`config.mk`:
```
export PLATFORM = asap7
export DESIGN_NAME = tdm_demultiplexer
export DESIGN_NICKNAME = d
export VERILOG_FILES = /design/src/rtl/tdm_demultiplexer.sv
export SDC_FILE = /design/constraint.sdc
export NUM_CORES = 1
export LEC_CHECK = 0
export BUFFER_PORTS_ARGS = -buffer_cell BUFx2_ASAP7_75t_R
export CAP_MARGIN = 20
export CORE_MARGIN = 1
export CORE_UTILIZATION = 50
export CORNER = BC
export DETAILED_ROUTE_END_ITERATION = 12
export PLACE_DENSITY_LB_ADDON = 0.12
export SLEW_MARGIN = 25
export SYNTH_ARGS = -nofsm -noshare
export SYNTH_HDL_FRONTEND = slang
export SYNTH_SLANG_ARGS = --single-unit
export TNS_END_PERCENT = 5
```
`constraint.sdc`:
```
# times in ps, capacitances in fF
create_clock -name clk -period 200 [get_ports clk]
set_clock_uncertainty 20 [all_clocks]
set_input_delay 40 -clock clk [delete_from_list [all_inputs] [get_ports clk]]
set_output_delay 40 -clock clk [all_outputs]
set_load 10 [all_outputs]
```
`src/rtl/tdm_demultiplexer.sv`:
```
// Round-robin TDM word stream to packed CHANNELS*BUSWIDTH frame; out_valid 1 cycle after the last word, no backpressure.
// TDM_DEMUX_DOUBLEBUF_EN: collect in a shadow register so outlines changes only on frame completion.
module tdm_demultiplexer #(
  parameter int BUSWIDTH    = 8,
  parameter int CHANNELS    = 4,
  parameter int CHANNELBITS = 2
) (
  input  logic                         clk,
  input  logic                         rst_n,
  input  logic [BUSWIDTH-1:0]          inlines,
  input  logic                         in_valid,
  input  logic                         in_sof,
  output logic [CHANNELS*BUSWIDTH-1:0] outlines,
  output logic                         out_valid,
  output logic [CHANNELBITS-1:0]       channel,
  output logic                         locked,
  output logic                         frame_err
);

  typedef enum logic {HUNT, LOCKED} state_t;

  localparam logic [CHANNELBITS-1:0] LAST_CH = CHANNELBITS'(CHANNELS - 1);
  localparam logic [CHANNELBITS-1:0] CH_ONE  = CHANNELBITS'(1);

  state_t state;

`ifdef TDM_DEMUX_DOUBLEBUF_EN
  // Last slot is never stored: it goes straight into outlines with the rest.
  logic [(CHANNELS-1)*BUSWIDTH-1:0] shadow;
`endif

  assign locked = (state == LOCKED);

  always_ff @(posedge clk) begin
    if (!rst_n) begin
      state     <= HUNT;
      channel   <= '0;
      outlines  <= '0;
      out_valid <= 1'b0;
      frame_err <= 1'b0;
`ifdef TDM_DEMUX_DOUBLEBUF_EN
      shadow    <= '0;
`endif
    end else begin
      out_valid <= 1'b0;
      frame_err <= 1'b0;
      if (in_valid) begin
        case (state)
          HUNT: begin
            if (in_sof) begin
`ifdef TDM_DEMUX_DOUBLEBUF_EN
              shadow[BUSWIDTH-1:0] <= inlines;
`else
              outlines[BUSWIDTH-1:0] <= inlines;
`endif
              channel <= CH_ONE;
              state   <= LOCKED;
            end
          end
          LOCKED: begin
            if (in_sof) begin
              // Early start restarts the frame; the partial one is dropped.
              if (channel != '0) frame_err <= 1'b1;
`ifdef TDM_DEMUX_DOUBLEBUF_EN
              shadow[BUSWIDTH-1:0] <= inlines;
`else
              outlines[BUSWIDTH-1:0] <= inlines;
`endif
              channel <= CH_ONE;
            end else if (channel == '0) begin
              frame_err <= 1'b1;
              state     <= HUNT;
            end else if (channel == LAST_CH) begin
`ifdef TDM_DEMUX_DOUBLEBUF_EN
              outlines <= {inlines, shadow};
`else
              outlines[(CHANNELS-1)*BUSWIDTH +: BUSWIDTH] <= inlines;
`endif
              out_valid <= 1'b1;
              channel   <= '0;
            end else begin
`ifdef TDM_DEMUX_DOUBLEBUF_EN
              shadow[int'(channel)*BUSWIDTH +: BUSWIDTH] <= inlines;
`else
              outlines[int'(channel)*BUSWIDTH +: BUSWIDTH] <= inlines;
`endif
              channel <= channel + CH_ONE;
            end
          end
          default: state <= HUNT;
        endcase
      end
    end
  end

endmodule
```
==> flow_metrics.py, run 1 <==
metrics = {
    "run_status": {
        "status": "finished clean",
    },
    "floorplan": {
        "die_h_um": 8.80,
        "num_rows": 24,
        "core-area_um2": 43.7,
        "design.die.area_um2": 77.5,
        "io_pins": 49,
        "die_x_um": 8.80,
        "start_util_pct": 52.9,
    },
    "timing": {
        "setup-violations-final": 0,
        "tightestPinTransition_ps": 56.1,
        "finalCritPeriodShare_pct": 97.8,
        "fmax_mhz": 5110,
        "rsz0062_at_grt": "no",
        "hold_violations": 0,
        "period_needed_ps": 196,
        "slew_violations": 0,
        "holdWs_ps": 5.35,
        "final.setup.tns_ps": 0,
        "slew_headroom_pct": 82.5,
    },
    "hold_path": {
        "worstHoldPathCells": 2,
        "whs_endpoint": "outlines[0]",
        "worstHoldStart": "rst_n",
        "worstHoldPathType": "primary input to flop",
    },
    "logic_synthesis": {
        "yosys_warnings": 1,
        "syn_nets": 199,
        "syn_area_um2": 23.2,
        "synthArstFlopShare_pct": 0,
        "ys_ff_latch": 37,
        "syn_area_per_cell_um2": 0.124,
        "synth_ff_type": "DFFHQNx1",
        "ys_types": 19,
        "synth_seq_area_share_pct": 46.6,
        "synthCells": 187,
    },
    "power_and_ir_drop": {
        "p_leak_uw": 0.0189,
        "peakVddDrop_uv": 2470,
        "power.density_nw_per_um2": 17500,
    },
    "cts": {
        "numCtsBuffers": 5,
        "cts.sinks": 37,
        "cts_root_buf": "BUFx2",
        "htreeDepth": 2,
        "cts.path.max_buffers": 2,
        "insertion_delay_ps": 38,
        "cts_tree": "done",
        "path_clk_slew_ps": 24,
    },
    "global_route": {
        "grt_pass1_vias": 1552,
        "globalRouteOverflowTotal": 0,
        "track_usage_pct": 7.42,
        "grt_max_degree": 25,
        "grt_pass1_wl_um": 718,
    },
    "placement": {
        "portBuffers": 48,
        "place.gp.congestion": 0.488,
        "dp_hpwl_um": 336,
    },
    "routing": {
        "viasPerCell": 5.93,
        "num_vias": 1673,
        "first_iter_violations": 33,
        "dr.pass1.iters": 2,
        "drt-total-wl_um": 448,
        "drc": 0,
        "route.detailed.wl_per_inst_um": 1.59,
        "drtAntennaViolNets": 0,
    },
    "setup_path": {
        "crit_fanout": 7,
        "reg2regPathDepth": 3,
        "arrival_ps": 136,
        "critPathLaunchType": "flop",
        "r2r_end": "channel[1]",
        "cp-end-kind": "primary output",
        "crit_required_ps": 140,
        "regToRegSetupSlack_ps": 27,
        "r2r-start": "locked",
        "crit_type": "flop to primary output",
    },
    "layout": {
        "nNetsFinal": 246,
        "layout-drive-gt1-share_pct": 49.6,
        "antenna_cells": 0,
        "seqCellArea_um2": 10.8,
        "fillers": 251,
        "syn_to_final_growth_pct": 20.8,
        "multi_input_area_um2": 9.54,
    },
    "run": {
        "drv_cap": 0,
    },
}
-- flip-flops by register name (all words and copies together) (netlist names) --
signal	cells
channel	2
frame_err	1
locked	1
out_valid	1
outlines	32
-- worst max-delay path by stage --
stage	from	to	slack, ps	cells after the start
after floorplan	channel[1]	outlines[10]	20	5
after global placement	in_valid	outlines[10]	15	5
after detailed placement	in_valid	outlines[14]	13	5
after CTS	locked	locked	0.1	2
after global routing	channel[0]	channel[0]	1	2
final	channel[0]	channel[0]	4	2
-- final cells by class --
class,count,area share (%)
Clock buffer,7,1.98
Timing Repair Buffer,51,13.7
Tap cell,48,5.00
Inverter,39,6.51
Multi-Input combinational cell,100,34.1
Sequential cell,37,38.7
-- logic make-up (layout without fill, tap and decap cells) --
kind of cell              Yosys count  count (layout)  synth area share (%)
xor gates and xnor gates            1               1                 0.693
and+or+nand+nor                    59              59                  23.4
buffers and inverters              50              97                  12.2
DFF                                37              37                  46.6
AOI/OAI and AO/OA                  40              40                  17.1
-- cells in the mapped netlist, types with 2 or more instances --
cell type | instances | share of area, %
AO21x1 | 8 | 3.0
AND3x1 | 25 | 9.4
OA21x2 | 8 | 3.5
OR5x1 | 3 | 1.5
AND5x1 | 3 | 1.5
INVx2 | 2 | 0.50
AND2x2 | 17 | 6.4
DFFHQNx1 | 37 | 47
BUFx6f | 2 | 1.3
INVx4 | 2 | 0.76
NOR2x1 | 8 | 3.0
BUFx3 | 4 | 1.5
INVx1 | 35 | 6.6
AO21x2 | 24 | 11
BUFx2 | 5 | 1.6
-- per-layer routing --
layer / vias up / global-route usage (%) / wire (um)
M1: 688 / - / -
M2: 855 / 15.2 / 167
M3: 104 / 14.3 / 207
M4: 26 / 3.86 / 49
M5: 0 / 2.92 / 23
M6: 0 / 0 / 0
M7: - / 0 / 0
-- metrics by stage --
step                      setup WS (ps)  utilization (%)  total power [uW]  std cells  instance area [um^2]
after floorplan                    20.1                -               348        187                  23.2
after global placement             14.7             62.4               359        274                  27.3
after detailed placement           13.1             62.4               360        274                  27.3
after CTS                         0.114             63.6               491        281                  27.8
after global routing               1.26             64.0               502        282                  28.0
final                              4.48             64.0               489        282                  28.0
-- placed cells by master, fill, tap and decap left out, types with 2 or more instances in the layout --
cell	synthesis	final
INVx1	35	35
AND2x2	17	17
OR5x1	3	3
BUFx2	5	53
NOR2x1	8	8
AND3x1	25	25
BUFx3	4	3
AO21x2	24	24
OA21x2	8	8
DFFHQNx2	0	3
DFFHQNx1	37	34
INVx2	2	2
AO21x1	8	8
AND5x1	3	3
INVx4	2	2
-- what timing repair did --
item | 4_1_cts | 5_1_grt
endpoints found under the hold margin | 0 | 1
hold buffers | 0 | 1
setup endpoints to repair | 0 | 3
gates resized for setup | 0 | 5
setup buffers | 0 | 0
-- power breakdown --
group | switching [uW] | internal, uW | leakage [uW]
logic | 38.0 | 24.5 | 0.0123
clock network | 87.8 | 52.1 | 0.000348
registers | 4.44 | 282 | 0.00621
total | 130 | 359 | 0.0189
-- worst max-delay path, stage by stage (launching register included) --
cell and delay (ps):
DFFHQNx2 58, INVx4 11, BUFx2 27
Power figures use the tool's default switching activity.
==> inputs of run 2 (changes only) <==
--- a/config.mk
+++ b/config.mk
@@ -5,6 +5,7 @@
 export SDC_FILE = /design/constraint.sdc
 export NUM_CORES = 1
 export LEC_CHECK = 0
+export ABC_AREA = 1
 export BUFFER_PORTS_ARGS = -buffer_cell BUFx2_ASAP7_75t_R
 export CAP_MARGIN = 20
 export CORE_MARGIN = 1
@@ -12,6 +13,7 @@
 export CORNER = BC
 export DETAILED_ROUTE_END_ITERATION = 12
 export PLACE_DENSITY_LB_ADDON = 0.12
+export SKIP_CTS_REPAIR_TIMING = 1
 export SLEW_MARGIN = 25
 export SYNTH_ARGS = -nofsm -noshare
 export SYNTH_HDL_FRONTEND = slang
==> constraint.sdc (replaced) <==
# times in ps, capacitances in fF
create_clock -name clk -period 240 [get_ports clk]
set_clock_uncertainty 20 [all_clocks]
set_input_delay 48 -clock clk [delete_from_list [all_inputs] [get_ports clk]]
set_output_delay 48 -clock clk [all_outputs]
set_load 10 [all_outputs]
==> run 2 against run 1 <==
Global-route usage decreased by 0.29 points. Synthesized area grew 27%. Combinational power rose by 24%. Register-to-register slack improved by 29 ps. Critical path type unchanged.
==> flow_metrics.py, run 2 <==
metrics = {
    "floorplan": {
        "io_pins": 49,
        "die_h_um": 9.66,
        "num_rows": 28,
        "core-area_um2": 57.6,
        "die_x_um": 9.66,
        "start_util_pct": 51.0,
        "design.die.area_um2": 93.3,
    },
    "setup_path": {
        "cp_num_buf_inv": 2,
        "max_stage_delay_ps": 59,
        "reg2regPathDepth": 4,
        "regToRegSetupSlack_ps": 56,
        "critPathLaunchType": "flop",
        "path_depth": 2,
        "crit_fanout": 4,
        "arrival_ps": 154,
        "crit_type": "flop to primary output",
        "cp_slowest_cell": "DFFHQNx1",
        "path_cells": "INVx1 -> BUFx2",
        "crit_required_ps": 172,
        "cp-end-kind": "primary output",
        "crit_family": "flip-flops",
    },
    "timing": {
        "period_needed_ps": 222,
        "rsz0062_at_grt": "no",
        "hold_violations": 0,
        "slew_headroom_pct": 78.1,
        "final.setup.tns_ps": 0,
        "setup-violations-final": 0,
        "finalCritPeriodShare_pct": 92.5,
        "tightestPinTransition_ps": 70.1,
        "fmax_mhz": 4500,
        "slew_violations": 0,
    },
    "logic_synthesis": {
        "synth_adder_area_share_pct": 0,
        "netlist_top_cells_count": "DFFHQNx1, INVx1, AOI21x1",
        "syn_area_per_cell_um2": 0.135,
        "synthCells": 218,
        "synth_seq_area_share_pct": 36.8,
        "synthArstFlopShare_pct": 0,
        "synth_xor_area_share_pct": 0,
        "synth_top_area_share_pct": 36.8,
        "synth_area_leader_cell": "DFFHQNx1",
        "synth_most_common_cell": "DFFHQNx1",
        "synth_ff_type": "DFFHQNx1",
        "synthTopCellsByArea": "DFFHQNx1, NAND3x1, AOI21x1, OAI21x1, INVx1",
        "yosys_warnings": 1,
        "yosys.area_share.simple_pct": 26.7,
        "synth_compound_area_share_pct": 24.2,
        "syn_area_um2": 29.3,
        "ys_types": 19,
        "synth_comb_area_leader": "simple AND/OR/NAND/NOR gates",
        "syn_nets": 230,
        "ys_ff_latch": 37,
    },
    "layout": {
        "reg.largest.list": "outlines: 32 flops, channel: 2 flops",
        "final_common_cell": "BUFx2",
        "top_register": "outlines",
        "antenna_cells": 0,
        "fin_util_pct": 59.3,
        "largest_reg_flops": 32,
        "layout-drive-gt1-share_pct": 31.3,
        "final_cell_mix": "BUFx2, DFFHQNx1, INVx1",
        "nNetsFinal": 277,
        "syn_to_final_growth_pct": 16.5,
    },
    "routing": {
        "drtAntennaViolNets": 0,
        "first_iter_violations": 30,
        "dr.pass1.iters": 2,
        "drc": 0,
        "drt-total-wl_um": 510,
        "route.detailed.wl_per_inst_um": 1.59,
        "num_vias": 1904,
        "viasPerCell": 5.93,
    },
    "cts": {
        "insertion_delay_ps": 37,
        "cts.sinks": 37,
        "htreeDepth": 2,
        "cts.path.max_buffers": 2,
        "path_clk_slew_ps": 24,
        "cts_tree": "done",
        "cts_root_buf": "BUFx2",
        "numCtsBuffers": 5,
    },
    "global_route": {
        "track_usage_pct": 7.13,
        "grt_pass1_vias": 1787,
        "grt_pass1_wl_um": 814,
        "grt_max_degree": 26,
        "globalRouteOverflowTotal": 0,
    },
    "placement": {
        "place.gp.congestion": 0.533,
        "dp_hpwl_um": 381,
        "portBuffers": 48,
    },
    "run_status": {
        "status": "finished clean",
    },
    "hold_path": {
        "worstHoldPathCells": 3,
        "worstHoldPathType": "primary input to flop",
    },
    "power_and_ir_drop": {
        "pwr-share-comb_pct": 17.7,
        "p_leak_uw": 0.0209,
        "p_sw_share_pct": 31.3,
        "power.density_nw_per_um2": 12800,
        "p_total_uw": 437,
        "internal_power_uw": 300,
        "switchingPower_uw": 137,
        "seqPwrFrac_pct": 55.5,
        "clkPwrFrac_pct": 26.8,
        "peakVddDrop_uv": 2970,
    },
    "run": {
        "drv_cap": 0,
    },
}
[run 2: power groups by stage]
stage / Sequential (uW) / Clock [uW] / Combinational, uW
floorplan: 249 / 0 / 65.8
CTS: 242 / 120 / 78.0
detailed placement: 252 / 0 / 77.8
global placement: 252 / 0 / 78.0
finish: 242 / 117 / 77.5
global route: 243 / 125 / 80.4
[run 2: logic make-up (layout without fill, tap and decap cells)]
logic type | Yosys count | count (layout)
flip-flops | 37 | 37
AND/OR/NAND/NOR | 63 | 63
buffers and inverters | 56 | 103
AO/OA/AOI/OAI | 62 | 62
[run 2: layer usage]
| layer | global-route usage, % | wire length (um) | vias up |
|---|---|---|---|
| M5 | 2.93 | 28 | 0 |
| M2 | 15.6 | 206 | 994 |
| M6 | 0 | 0 | 0 |
| M4 | 3.04 | 41 | 30 |
| M3 | 13.4 | 235 | 92 |
| M7 | 0 | 0 | - |
| M1 | - | - | 788 |
[run 2: tightest hold or removal path, stage by stage]
cell	delay (ps)
BUFx2	16
NAND3x1	13
AOI21x1	7
[run 2: path summary, 6_finish.rpt]
path,startpoint,end
worst max-delay path,locked,locked
worst min-delay path,inlines[0],outlines[8]
worst max register to register,channel[1],outlines[23]
worst min register to register,outlines[15],outlines[15]
[run 2: per-stage QoR]
step                instance area [um^2]  worst slack [ps]  cells  hold WS (ps)
detailed placement                  33.6              42.1    314          23.5
global placement                    33.6              44.9    314          23.4
finish                              34.2              17.9    321          14.0
global route                        34.2              11.0    321          12.7
floorplan                           29.3              55.4    218          31.5
CTS                                 34.2              16.5    321          13.3
[run 2: final cells by class]
cell class | count | area [um^2]
multi-input cells | 125 | 14.9
repair buffers | 53 | 4.11
well taps | 56 | 1.63
inverters | 43 | 2.13
fillers | 342 | 23.4
clock buffers | 7 | 0.554
flip-flops and latches | 37 | 10.8
==> inputs of run 3 (changes only) <==
--- a/config.mk
+++ b/config.mk
@@ -8,6 +8,7 @@
 export ABC_AREA = 1
 export BUFFER_PORTS_ARGS = -buffer_cell BUFx2_ASAP7_75t_R
 export CAP_MARGIN = 20
+export CORE_ASPECT_RATIO = 1.75
 export CORE_MARGIN = 1
 export CORE_UTILIZATION = 50
 export CORNER = BC
==> run 3 against run 2 <==
Worst hold slack worse by 0.92 ps. Critical endpoint unchanged. Non-clock buffer count up 1. Critical path type unchanged. Clock power up 33%. Total power up 8.9%. Fmax down 1.9%. Highest routed layer unchanged. Largest power group unchanged. Register-to-register slack worse by 4 ps. Via count up 0.21%. Sequential cell count unchanged. Wire length up 2.9%.
==> flow_metrics.py, run 3 (synthesis results as in run 2) <==
metrics = {
    "placement": {
        "dp_hpwl_um": 409,
        "dp_cells": 333,
        "place.gp.congestion": 0.525,
        "portBuffers": 48,
    },
    "layout": {
        "top_register": "outlines",
        "antenna_cells": 0,
        "syn_to_final_growth_pct": 19.7,
        "multi_input_area_um2": 14.9,
        "seqCellArea_um2": 10.8,
        "largest_reg_flops": 32,
        "final_cells": 341,
        "nNetsFinal": 278,
        "final_cell_mix": "BUFx2, DFFHQNx1, INVx1",
        "final_common_cell": "BUFx2",
        "reg.largest.list": "outlines: 32 flops, channel: 2 flops",
        "fillers": 338,
        "layout-drive-gt1-share_pct": 31.8,
    },
    "timing": {
        "slew_violations": 0,
        "rsz0062_at_grt": "no",
        "tightestPinTransition_ps": 70.0,
        "hold_violations": 0,
        "fmax_mhz": 4420,
        "period_needed_ps": 226,
        "final.setup.tns_ps": 0,
        "setup-violations-final": 0,
        "finalCritPeriodShare_pct": 94.3,
        "slew_headroom_pct": 78.1,
    },
    "cts": {
        "numCtsBuffers": 5,
        "cts_root_buf": "BUFx2",
        "insertion_delay_ps": 39,
        "cts.path.max_buffers": 2,
        "path_clk_slew_ps": 26,
        "cts.sinks": 37,
        "cts_tree": "done",
        "htreeDepth": 2,
    },
    "setup_path": {
        "regToRegSetupSlack_ps": 52,
        "arrival_ps": 158,
        "r2r_end": "outlines[10]",
        "cp_num_buf_inv": 2,
        "crit_family": "flip-flops",
        "cp-end-kind": "primary output",
        "critPathLaunchType": "flop",
        "crit_required_ps": 172,
        "crit_fanout": 4,
        "path_cells": "INVx1 -> BUFx2",
        "reg2regPathDepth": 5,
        "max_stage_delay_ps": 60,
        "r2r-start": "locked",
        "crit_type": "flop to primary output",
        "cp_slowest_cell": "DFFHQNx1",
    },
    "global_route": {
        "globalRouteOverflowTotal": 0,
        "grt_pass1_vias": 1831,
        "grt_pass1_wl_um": 846,
        "grt_max_degree": 20,
        "track_usage_pct": 7.23,
    },
    "routing": {
        "route.detailed.wl_per_inst_um": 1.54,
        "drt-total-wl_um": 525,
        "num_vias": 1908,
        "first_iter_violations": 36,
        "drc": 0,
        "drtAntennaViolNets": 0,
        "dr.pass1.iters": 2,
        "viasPerCell": 5.60,
    },
    "floorplan": {
        "design.die.area_um2": 94.5,
        "core-area_um2": 57.2,
        "die_x_um": 7.79,
        "io_pins": 49,
        "num_rows": 37,
        "start_util_pct": 51.3,
        "die_h_um": 12.1,
    },
    "power_and_ir_drop": {
        "power.density_nw_per_um2": 13500,
        "peakVddDrop_uv": 6950,
        "p_leak_uw": 0.0214,
    },
    "run_status": {
        "status": "finished clean",
    },
    "hold_path": {
        "worstHoldPathType": "primary input to flop",
        "worstHoldPathCells": 4,
        "whs_endpoint": "locked",
        "worstHoldStart": "in_valid",
    },
    "run": {
        "drv_cap": 0,
    },
}
[run 3: cell count changes in the layout (fill, tap and decap cells not counted)]
cell    change
BUFx2       -1
BUFx6f      +1
BUFx12      +1
BUFx4f      +1
[run 3: layer usage]
layer  share of wire (%)  GRT usage [%]  vias to the layer above  wire length [um]
M1                     -              -                      791                 -
M2                    35           14.3                     1022               185
M3                    53           15.1                       70               277
M4                   7.8           3.28                       25                41
M5                   3.8           2.66                        0                20
M6                     0              0                        0                 0
M7                     0              0                        -                 0
[run 3: worst min-delay path, cell delays in order]
cell and delay [ps]:
BUFx2 12, INVx2 8, NAND2x1 10, AOI21x1 8
[run 3: how the worst max path moves through the flow]
stage	end	start	cells past startpoint
2_1_floorplan	channel[1]	locked	5
3_3_place_gp	outlines[26]	in_sof	6
3_5_place_dp	outlines[8]	in_sof	6
4_1_cts	locked	locked	2
5_1_grt	locked	locked	2
6_report	locked	locked	2
[run 3: metrics by stage]
step,setup WS (ps),utilization (%),hold slack [ps],instance area [um^2],power [uW]
after global routing,7.81,61.4,11.4,35.1,488
after floorplan,55.4,-,31.5,29.3,314
after global placement,39.5,59.9,23.4,34.3,330
after CTS,12.9,61.4,11.8,35.1,479
after detailed placement,38.2,59.9,23.7,34.3,330
final,13.7,61.4,13.1,35.1,476
[run 3: cell type report]
cell class / count / share of cell area (%)
multi-input cells: 125 / 42.6
flip-flops and latches: 37 / 30.7
repair buffers: 54 / 12.1
clock buffers: 8 / 2.37
inverters: 43 / 6.06
well taps: 74 / 6.15
[run 3: power breakdown]
| group | internal [uW] | switching, uW |
|---|---|---|
| combinational | 20.9 | 56.8 |
| sequential | 236 | 6.23 |
| clock | 76.1 | 79.5 |
